`src/rtl/pmem_arbiter_if.sv`:
```
// -----------------------------------------------------------------------------
// pmem_arbiter_if
// Bundles the signals of the physical-memory arbiter:
//   - I-cache side: line-fill request, address, returned data and resp pulse
//   - D-cache side: fill/writeback request, address, wdata, returned data, resp
//   - physical port: read/write strobes, address, wdata, rdata, resp
//   - busy status
// modport master : the arbiter itself (samples requests, drives the pmem port)
// modport slave  : the surrounding system (caches and physical memory)
// -----------------------------------------------------------------------------
interface pmem_arbiter_if #(
  parameter int ADDR_WIDTH = 16,
  parameter int LINE_WIDTH = 128
);
  // I-cache side
  logic                  icache_pmem_read;
  logic [ADDR_WIDTH-1:0] icache_pmem_address;
  logic [LINE_WIDTH-1:0] icache_pmem_rdata;
  logic                  icache_pmem_resp;
  // D-cache side
  logic                  dcache_pmem_read;
  logic                  dcache_pmem_write;
  logic [ADDR_WIDTH-1:0] dcache_pmem_address;
  logic [LINE_WIDTH-1:0] dcache_pmem_wdata;
  logic [LINE_WIDTH-1:0] dcache_pmem_rdata;
  logic                  dcache_pmem_resp;
  // physical memory port
  logic                  pmem_read;
  logic                  pmem_write;
  logic [ADDR_WIDTH-1:0] pmem_address;
  logic [LINE_WIDTH-1:0] pmem_wdata;
  logic [LINE_WIDTH-1:0] pmem_rdata;
  logic                  pmem_resp;
  // status
  logic                  busy;

  modport master (
    input  icache_pmem_read, icache_pmem_address,
    output icache_pmem_rdata, icache_pmem_resp,
    input  dcache_pmem_read, dcache_pmem_write, dcache_pmem_address, dcache_pmem_wdata,
    output dcache_pmem_rdata, dcache_pmem_resp,
    output pmem_read, pmem_write, pmem_address, pmem_wdata,
    input  pmem_rdata, pmem_resp,
    output busy
  );

  modport slave (
    output icache_pmem_read, icache_pmem_address,
    input  icache_pmem_rdata, icache_pmem_resp,
    output dcache_pmem_read, dcache_pmem_write, dcache_pmem_address, dcache_pmem_wdata,
    input  dcache_pmem_rdata, dcache_pmem_resp,
    input  pmem_read, pmem_write, pmem_address, pmem_wdata,
    output pmem_rdata, pmem_resp,
    input  busy
  );
endinterface

```
`src/rtl/pmem_arbiter.sv`:
```
// -----------------------------------------------------------------------------
// pmem_arbiter
// Shares the single physical-memory port between the I-cache and the D-cache.
// One requester is granted at a time; its address, op and (for writebacks)
// write data are latched on the grant edge and drive the physical port until
// pmem_resp. Ties alternate with the previous grant so neither side starves.
// Ports:
//   clk     : system clock, rising edge
//   reset_n : asynchronous active-low reset
//   bus     : pmem_arbiter_if.master (cache requests/responses, pmem port, busy)
// -----------------------------------------------------------------------------
module pmem_arbiter #(
  parameter int ADDR_WIDTH = 16,
  parameter int LINE_WIDTH = 128
) (
  input  logic          clk,
  input  logic          reset_n,
  pmem_arbiter_if.master bus
);

  typedef enum logic [1:0] {
    IDLE    = 2'd0,
    SERVE_I = 2'd1,
    SERVE_D = 2'd2,
    RELEASE = 2'd3
  } state_e;

  state_e                state_q;
  logic                  last_grant_dcache_q;  // 0: I-cache was granted last
  logic                  pmem_read_q;
  logic                  pmem_write_q;
  logic [ADDR_WIDTH-1:0] pmem_address_q;
  logic [LINE_WIDTH-1:0] pmem_wdata_q;

  logic i_req;
  logic d_req;
  logic grant_dcache;

  assign i_req = bus.icache_pmem_read;
  assign d_req = bus.dcache_pmem_read | bus.dcache_pmem_write;

  // D wins when it is alone, or on a tie when I was granted last.
  assign grant_dcache = d_req & (~i_req | ~last_grant_dcache_q);

  always_ff @(posedge clk or negedge reset_n) begin
    if (!reset_n) begin
      state_q             <= IDLE;
      last_grant_dcache_q <= 1'b0;
      pmem_read_q         <= 1'b0;
      pmem_write_q        <= 1'b0;
      pmem_address_q      <= '0;
      pmem_wdata_q        <= '0;
    end else begin
      case (state_q)
        IDLE: begin
          if (i_req || d_req) begin
            last_grant_dcache_q <= grant_dcache;
            if (grant_dcache) begin
              state_q        <= SERVE_D;
              pmem_address_q <= bus.dcache_pmem_address;
              // read+write together is illegal; the write takes precedence
              pmem_write_q   <= bus.dcache_pmem_write;
              pmem_read_q    <= ~bus.dcache_pmem_write;
              if (bus.dcache_pmem_write) begin
                pmem_wdata_q <= bus.dcache_pmem_wdata;
              end
            end else begin
              state_q        <= SERVE_I;
              pmem_address_q <= bus.icache_pmem_address;
              pmem_read_q    <= 1'b1;
              pmem_write_q   <= 1'b0;
            end
          end
        end
        SERVE_I, SERVE_D: begin
          // Requester inputs are ignored here: only pmem_resp ends a serve.
          if (bus.pmem_resp) begin
            state_q      <= RELEASE;
            pmem_read_q  <= 1'b0;
            pmem_write_q <= 1'b0;
          end
        end
        RELEASE: begin
          // Dead cycle so the served cache can drop its request.
          state_q <= IDLE;
        end
        default: begin
          state_q <= IDLE;
        end
      endcase
    end
  end

  assign bus.pmem_read    = pmem_read_q;
  assign bus.pmem_write   = pmem_write_q;
  assign bus.pmem_address = pmem_address_q;
  assign bus.pmem_wdata   = pmem_wdata_q;

  // Response steered combinationally to the granted side only.
  assign bus.icache_pmem_resp  = bus.pmem_resp & (state_q == SERVE_I);
  assign bus.dcache_pmem_resp  = bus.pmem_resp & (state_q == SERVE_D);
  assign bus.icache_pmem_rdata = bus.pmem_rdata;
  assign bus.dcache_pmem_rdata = bus.pmem_rdata;

  assign bus.busy = (state_q != IDLE);

endmodule

```
`src/flat_wrapper.sv`:
```
// flat-port wrapper written by rule: the top's interface ports become plain ports
module pmem_arbiter_flat 
#(
  parameter int ADDR_WIDTH = 16,
  parameter int LINE_WIDTH = 128
)
  (clk, reset_n, bus_icache_pmem_read, bus_icache_pmem_address, bus_icache_pmem_rdata, bus_icache_pmem_resp, bus_dcache_pmem_read, bus_dcache_pmem_write, bus_dcache_pmem_address, bus_dcache_pmem_wdata, bus_dcache_pmem_rdata, bus_dcache_pmem_resp, bus_pmem_read, bus_pmem_write, bus_pmem_address, bus_pmem_wdata, bus_pmem_rdata, bus_pmem_resp, bus_busy);
  pmem_arbiter_if #(.ADDR_WIDTH(ADDR_WIDTH), .LINE_WIDTH(LINE_WIDTH)) bus_i ();
  input  logic clk;
  input  logic reset_n;
  input wire logic [$bits(bus_i.icache_pmem_read)-1:0] bus_icache_pmem_read;
  input wire logic [$bits(bus_i.icache_pmem_address)-1:0] bus_icache_pmem_address;
  output wire logic [$bits(bus_i.icache_pmem_rdata)-1:0] bus_icache_pmem_rdata;
  output wire logic [$bits(bus_i.icache_pmem_resp)-1:0] bus_icache_pmem_resp;
  input wire logic [$bits(bus_i.dcache_pmem_read)-1:0] bus_dcache_pmem_read;
  input wire logic [$bits(bus_i.dcache_pmem_write)-1:0] bus_dcache_pmem_write;
  input wire logic [$bits(bus_i.dcache_pmem_address)-1:0] bus_dcache_pmem_address;
  input wire logic [$bits(bus_i.dcache_pmem_wdata)-1:0] bus_dcache_pmem_wdata;
  output wire logic [$bits(bus_i.dcache_pmem_rdata)-1:0] bus_dcache_pmem_rdata;
  output wire logic [$bits(bus_i.dcache_pmem_resp)-1:0] bus_dcache_pmem_resp;
  output wire logic [$bits(bus_i.pmem_read)-1:0] bus_pmem_read;
  output wire logic [$bits(bus_i.pmem_write)-1:0] bus_pmem_write;
  output wire logic [$bits(bus_i.pmem_address)-1:0] bus_pmem_address;
  output wire logic [$bits(bus_i.pmem_wdata)-1:0] bus_pmem_wdata;
  input wire logic [$bits(bus_i.pmem_rdata)-1:0] bus_pmem_rdata;
  input wire logic [$bits(bus_i.pmem_resp)-1:0] bus_pmem_resp;
  output wire logic [$bits(bus_i.busy)-1:0] bus_busy;
  assign bus_i.icache_pmem_read = bus_icache_pmem_read;
  assign bus_i.icache_pmem_address = bus_icache_pmem_address;
  assign bus_icache_pmem_rdata = bus_i.icache_pmem_rdata;
  assign bus_icache_pmem_resp = bus_i.icache_pmem_resp;
  assign bus_i.dcache_pmem_read = bus_dcache_pmem_read;
  assign bus_i.dcache_pmem_write = bus_dcache_pmem_write;
  assign bus_i.dcache_pmem_address = bus_dcache_pmem_address;
  assign bus_i.dcache_pmem_wdata = bus_dcache_pmem_wdata;
  assign bus_dcache_pmem_rdata = bus_i.dcache_pmem_rdata;
  assign bus_dcache_pmem_resp = bus_i.dcache_pmem_resp;
  assign bus_pmem_read = bus_i.pmem_read;
  assign bus_pmem_write = bus_i.pmem_write;
  assign bus_pmem_address = bus_i.pmem_address;
  assign bus_pmem_wdata = bus_i.pmem_wdata;
  assign bus_i.pmem_rdata = bus_pmem_rdata;
  assign bus_i.pmem_resp = bus_pmem_resp;
  assign bus_busy = bus_i.busy;
  pmem_arbiter #(.ADDR_WIDTH(ADDR_WIDTH), .LINE_WIDTH(LINE_WIDTH)) u_core (.clk(clk), .reset_n(reset_n), .bus(bus_i));
endmodule
```
`config.mk`:
```
export PLATFORM = ihp-sg13g2
export DESIGN_NAME = pmem_arbiter_flat
export DESIGN_NICKNAME = d
export VERILOG_FILES = /design/src/rtl/pmem_arbiter_if.sv /design/src/rtl/pmem_arbiter.sv /design/src/flat_wrapper.sv
export SDC_FILE = /design/constraint.sdc
export NUM_CORES = 1
export LEC_CHECK = 0
export BUFFER_PORTS_ARGS = -buffer_cell sg13g2_buf_2
export CAP_MARGIN = 20
export CORE_AREA = 18 18 223 226
export DETAILED_ROUTE_END_ITERATION = 10
export DIE_AREA = 0 0 241 244
export MAX_ROUTING_LAYER = Metal4
export PLACE_DENSITY = 0.67
export SLEW_MARGIN = 20
export SYNTH_ARGS = -nofsm -noshare
export SYNTH_HDL_FRONTEND = slang
export SYNTH_SLANG_ARGS = --single-unit
```
`constraint.sdc`:
```
create_clock -name clk -period 1.3 [get_ports clk]
set_input_delay 0.065 -clock clk [delete_from_list [all_inputs] [get_ports clk]]
set_output_delay 0.065 -clock clk [all_outputs]
set_load 0.03 [all_outputs]
```
==> results of run 1 <==
-- cells by family after synthesis --
family,count (synthesis)
XOR/XNOR,1
flip-flops,149
buffers and inverters,280
AO/OA/AOI/OAI,6
multiplexers,160
AND/OR/NAND/NOR,15
-- registers in the layout, summed over array words and instances (netlist names) --
register	flops
u_core.bus.pmem_wdata	128
u_core.bus.pmem_write	1
u_core.bus.pmem_read	1
u_core.bus.pmem_address	16
u_core.state_q	2
u_core.last_grant_dcache_q	1
-- power groups by stage --
stage / combinational, mW / sequential (mW) / clock (mW)
detailed placement: 7.02 / 10.2 / 0
global route: 7.73 / 10.5 / 5.64
floorplan: 3.06 / 12.1 / 0
global placement: 6.95 / 10.3 / 0
finish: 7.31 / 10.3 / 5.31
CTS: 7.30 / 10.2 / 5.40
-- stage by stage --
| step | worst slack [ps] | utilization (%) | power [mW] |
|---|---|---|---|
| after global placement | 136.4 | 33.47 | 17.21 |
| after floorplan | 388.0 | - | 15.20 |
| after CTS | 19.48 | 43.24 | 22.93 |
| after detailed placement | 90.31 | 33.47 | 17.26 |
| after global routing | 14.49 | 43.41 | 23.82 |
| final | 95.30 | 43.42 | 22.87 |
-- worst register-to-register path, delay by kind of cell, from the launching register on --
kind,cells,stage delay (ps)
flip-flops,1,220
multiplexers,1,150
AND/OR/NAND/NOR,2,340
buffers and inverters,3,380
-- repair_timing --
action	4_1_cts	5_1_grt
setup buffers	0	0
resized for setup	0	1
hold buffers	154	4
endpoints found under the hold margin	147	4
setup endpoints to repair	0	2
-- worst min-delay path by stage --
stage                               start                                endpoint  slack [ps]  cells past startpoint
6_report       bus_icache_pmem_address[7]  u_core.bus.pmem_address[7]$_DFFE_PN0P_        -0.6                      3
5_1_grt        bus_dcache_pmem_address[3]  u_core.bus.pmem_address[3]$_DFFE_PN0P_         0.3                      3
4_1_cts        bus_icache_pmem_address[9]  u_core.bus.pmem_address[9]$_DFFE_PN0P_         -20                      3
3_5_place_dp           bus_pmem_rdata[45]               bus_dcache_pmem_rdata[45]         130                      0
3_3_place_gp           bus_pmem_rdata[45]               bus_dcache_pmem_rdata[45]         130                      0
2_1_floorplan                     reset_n  u_core.bus.pmem_address[0]$_DFFE_PN0P_         160                      0
-- routing by layer --
metal	vias to the layer above	wire length, um	part of all wire (%)	global-route usage, %
Metal5	-	0	0	-
Metal4	0	1161	3.2	1.042
Metal3	168	16940	47	13.08
Metal2	2534	17710	49	17.37
Metal1	2515	-	-	-
-- layout make-up --
class	instances	area (um^2)	area share (%)
repair buffers	530	6122	33.78
clock inverters	11	59.88	0.3304
multi-input cells	182	3106	17.14
inverters	5	27.22	0.1502
flip-flops and latches	149	7299	40.27
diodes	1	5.443	0.03003
clock buffers	49	1504	8.299
-- cell usage after synthesis --
cell	count	share of area (%)
dfrbpq_1	149	57
nor3_1	1	0.070
inv_1	5	0.21
a21oi_1	2	0.14
xor2_1	1	0.11
nor2b_1	1	0.070
a22oi_1	1	0.084
buf_2	2	0.14
nor2_1	3	0.17
buf_16	11	3.9
buf_1	256	14
nand2b_1	2	0.14
o21ai_1	3	0.21
and3_1	1	0.099
nor2_2	1	0.084
buf_4	6	0.68
mux2_1	160	23
nand3_1	1	0.070
nand2_1	5	0.28
-- placed cells by master, fill, tap and decap left out, drive strengths merged, types with 2 or more instances in the layout --
cell	n
nand2b	2
dfrbpq	149
inv	16
o21ai	3
mux2	160
nand2	5
a21oi	2
nor2	4
buf	421
dlygate4sd3	158
==> impl_metrics.yaml, run 1 <==
run_status:
  status: "finished with violations"
  violations: "negative hold slack, max-fanout violations"
critical_path:
  cp-endpoint: "u_core.bus.pmem_wdata[110]$_DFFE_PN0P_"
  worstReg2RegEnd: "u_core.bus.pmem_wdata[110]$_DFFE_PN0P_"
  ff2ff_path_depth: 6
  crit_path_max_fanout: 8
  worstSetupStartpointType: "register"
  worstPathCellList: "nor2_2, nand3_1, buf_8, buf_2, buf_4, mux2_1"
  required_ps: 1540
  critPathSlowestCell: "dfrbpq_1"
  cp-end-kind: "register"
  regToRegStartpoint: "u_core.state_q[1]$_DFFE_PN0P_"
  r2r_setup_slack_ps: 100
  critical-path-top-delay-family: "buffers and inverters"
  crit_start: "u_core.state_q[1]$_DFFE_PN0P_"
  crit_cells: 6
  slowest_delay_ps: 220
  path_class: "reg -> reg"
  path_buf_inv: 3
  cp.arrival_ps: 1440
flow_run:
  maxCapViolations: 0
clock_tree:
  clk_latency_ps: 360
  cts_tree: "done"
  cts_root_buf: "buf_8"
  cts_buffers: 49
  cts.sinks: 149
  cts.clk_slew.worst_paths_ps: 30
  htree_levels: 5
  clk_path_buf_depth: 3
sta:
  post-route-period-util_pct: 92.67
  setup_violations: 0
  fin_crit_ps: 1205
  max_freq_mhz: 830.1
  drv_fanout: 1
  hold_viol: 1
  slew_viol_final: 0
  relSlewSlack_pct: 90.64
  setup_tns_ps: 0
  rsz0062_at_grt: "no"
  worstMarginPinSlew_ps: 234.6
  holdWs_ps: -0.6107
  fin_skew_ps: 3.253
placed_design:
  gp_congestion: 0.7737
  dp_cells: 708
  port_buffers: 314
  place_hpwl_um: 26310
  post_dp_cell_area_mm2: 0.01397
die:
  core_mm2: 0.04174
  dieArea_mm2: 0.05880
  die_w_um: 241
  initial_core_util_pct: 30.88
  die_y_um: 244
  taps: 0
  num_rows: 54
  design.portCount: 699
power:
  p_leak_nw: 1681
  pwr_density_cell_mw_per_mm2: 1262
  p_sw_mw: 6.357
  power_frac_comb_pct: 31.9
  clkPwrFrac_pct: 23.2
  internal_power_mw: 16.51
  sw_frac_of_total_pct: 27.80
  peakVddDrop_mv: 9.332
  pwr-share-seq_pct: 44.8
hold_path:
  hold_class: "in -> reg"
route:
  vias_per_cell: 5.628
  drt_iter0_markers: 265
  routed_wl_um: 35810
  wl_per_cell_um: 38.63
  vias: 5217
  firstDrtPassIters: 4
  drc: 0
  ant_nets: 0
cells_and_area:
  design_area_mm2: 0.01812
  nets: 1211
  final_cells: 927
  drive_above_1_share_pct: 43.30
  area_growth_pct: 40.61
  fillerInstances: 2317
logic_synthesis:
  synth_area_mm2: 0.01289
  synth_xor_area_share_pct: 0.1126
  synth_comb_area_leader: "multiplexers"
  ys_seq_area_share_pct: 56.63
  synth.area.mux_share_pct: 22.52
  yosys.area_share.simple_pct: 0.9854
  syn_nets: 905
  synth_cell_types: 19
  syn_avg_cell_area_um2: 21.10
  synth_cells: 611
  ys_ff_latch: 149
  yosys_warnings: 1
  synth_compound_area_share_pct: 0.4361
grt:
  grt_usage_pct: 10.73
  antenna_found_initial: 0
  grt_max_degree: 17
  grt_pass1_wl_um: 49840
  grt_remaining_overflow: 0
  grt_pass1_vias: 5994
(Power assumes the default switching activity.)
==> inputs of run 2 (changes only) <==
--- a/config.mk
+++ b/config.mk
@@ -5,13 +5,13 @@
 export SDC_FILE = /design/constraint.sdc
 export NUM_CORES = 1
 export LEC_CHECK = 0
-export BUFFER_PORTS_ARGS = -buffer_cell sg13g2_buf_2
 export CAP_MARGIN = 20
 export CORE_AREA = 18 18 223 226
 export DETAILED_ROUTE_END_ITERATION = 10
 export DIE_AREA = 0 0 241 244
+export DONT_BUFFER_PORTS = 1
 export MAX_ROUTING_LAYER = Metal4
-export PLACE_DENSITY = 0.67
+export PLACE_DENSITY = 0.48
 export SLEW_MARGIN = 20
 export SYNTH_ARGS = -nofsm -noshare
 export SYNTH_HDL_FRONTEND = slang
==> impl_metrics.yaml, run 2 (synthesized netlist as in run 1, its figures left out) <==
run_status:
  status: "finished with violations"
  violations: "negative hold slack, max-fanout violations"
cells_and_area:
  fillerInstances: 2448
  final_cell_mix: "dlygate4sd3_1, mux2_1, dfrbpq_1"
  area_growth_pct: 16.02
  final_cells: 589
  diodes: 0
  design_area_mm2: 0.01495
  drive_above_1_share_pct: 12.05
  layout_commonest_cell: "dlygate4sd3_1"
  largest_register_ffs: 128
  nets: 874
sta:
  setup_violations: 0
  drv_fanout: 1
  fin_skew_ps: 4.725
  max_freq_mhz: 814.7
  hold_viol: 149
  post-route-period-util_pct: 94.42
  holdWs_ps: -184.5
  setup_tns_ps: 0
  worstMarginPinSlew_ps: 348.7
  fin_crit_ps: 1228
  relSlewSlack_pct: 86.09
  slew_viol_final: 0
route:
  firstDrtPassIters: 4
  vias: 3999
  wl_per_cell_um: 54.50
  drt_iter0_markers: 190
  routed_wl_um: 32100
  vias_per_cell: 6.789
  drc: 0
  ant_nets: 0
die:
  initial_core_util_pct: 30.88
  num_rows: 54
  die_y_um: 244
  design.portCount: 699
  core_mm2: 0.04174
  taps: 0
  die_w_um: 241
  dieArea_mm2: 0.05880
critical_path:
  worstPathCellList: "nor2_2, nand3_1, buf_4, buf_4, buf_4, buf_1, mux2_1"
  cp-end-kind: "register"
  cp.arrival_ps: 1460
  worstSetupStartpointType: "register"
  crit_top_cell: "buf_4"
  path_class: "reg -> reg"
  crit_path_max_fanout: 8
  required_ps: 1540
  r2r_setup_slack_ps: 70
  slowest_delay_ps: 230
  path_buf_inv: 4
  critical-path-top-delay-family: "buffers and inverters"
  critPathSlowestCell: "dfrbpq_1"
grt:
  antenna_found_initial: 0
  grt_pass1_wl_um: 41230
  grt_usage_pct: 9.090
  grt_remaining_overflow: 0
  grt_max_degree: 150
  grt_pass1_vias: 4252
clock_tree:
  htree_levels: 5
  cts.sinks: 149
  cts_buffers: 49
  cts_root_buf: "buf_8"
  cts_tree: "done"
  cts.clk_slew.worst_paths_ps: 30
  clk_path_buf_depth: 3
  clk_latency_ps: 360
power:
  power_mw: 21.04
  p_leak_nw: 1838
  pwr-share-seq_pct: 60.8
  internal_power_mw: 15.13
  sw_frac_of_total_pct: 28.09
  pwr_density_cell_mw_per_mm2: 1407
  power_frac_comb_pct: 13.9
  clkPwrFrac_pct: 25.3
  peakVddDrop_mv: 24.33
  p_sw_mw: 5.912
placed_design:
  port_buffers: 0
  place_hpwl_um: 23230
  post_dp_cell_area_mm2: 0.01073
  gp_congestion: 0.7577
  dp_cells: 367
hold_path:
  hold_class: "in -> async"
flow_run:
  maxCapViolations: 0
[run 2: power groups by stage]
stage	sequential [mW]	combinational, mW	clock [mW]
after global routing	13.0	3.15	5.68
after detailed placement	12.9	2.62	0
after floorplan	12.1	3.06	0
after global placement	12.9	2.50	0
after CTS	12.9	2.78	5.46
final	12.8	2.92	5.33
[run 2: cell type report]
class	instances	area [um^2]	area share (%)
multi-input combinational	182	3101	20.74
clock inverter	11	59.88	0.4004
sequential	149	7299	48.81
inverter	5	27.22	0.1820
clock buffer	49	1504	10.06
timing repair buffer	193	2963	19.81
[run 2: worst paths after layout]
check,startpoint,end,cells past startpoint
max,u_core.state_q[1]$_DFFE_PN0P_,u_core.bus.pmem_wdata[58]$_DFFE_PN0P_,7
min,reset_n,u_core.bus.pmem_wdata[3]$_DFFE_PN0P_,0
max reg2reg,u_core.state_q[1]$_DFFE_PN0P_,u_core.bus.pmem_wdata[58]$_DFFE_PN0P_,7
min reg2reg,u_core.last_grant_dcache_q$_DFFE_PN0P_,u_core.last_grant_dcache_q$_DFFE_PN0P_,2
max in group asynchronous,reset_n,u_core.bus.pmem_wdata[61]$_DFFE_PN0P_,0
min in group clk,bus_pmem_resp,u_core.state_q[1]$_DFFE_PN0P_,2
[run 2: repair_timing]
item | in CTS | in global routing
pin swaps | 1 | 0
gates resized for setup | 0 | 8
setup endpoints to repair | 39 | 44
hold buffers | 101 | 60
hold endpoints to repair | 218 | 127
setup buffers | 1 | 0
[run 2: per-layer routing]
layer   part of all wire (%)  vias up  wire, um  global-route usage, %
Metal3                    49      117     15630                  11.70
Metal2                    49     2049     15830                  14.10
Metal1                     -     1833         -                      -
Metal4                   2.0        0       632                 0.6874
Metal5                     0        -         0                      -
[run 2: through the flow]
step / utilization (%) / worst slack [ps]
after floorplan: - / 388.0
after global placement: 25.70 / -1.999
after detailed placement: 25.70 / -65.86
after CTS: 33.44 / 2.679
after global routing: 35.83 / -12.00
final: 35.83 / 72.50
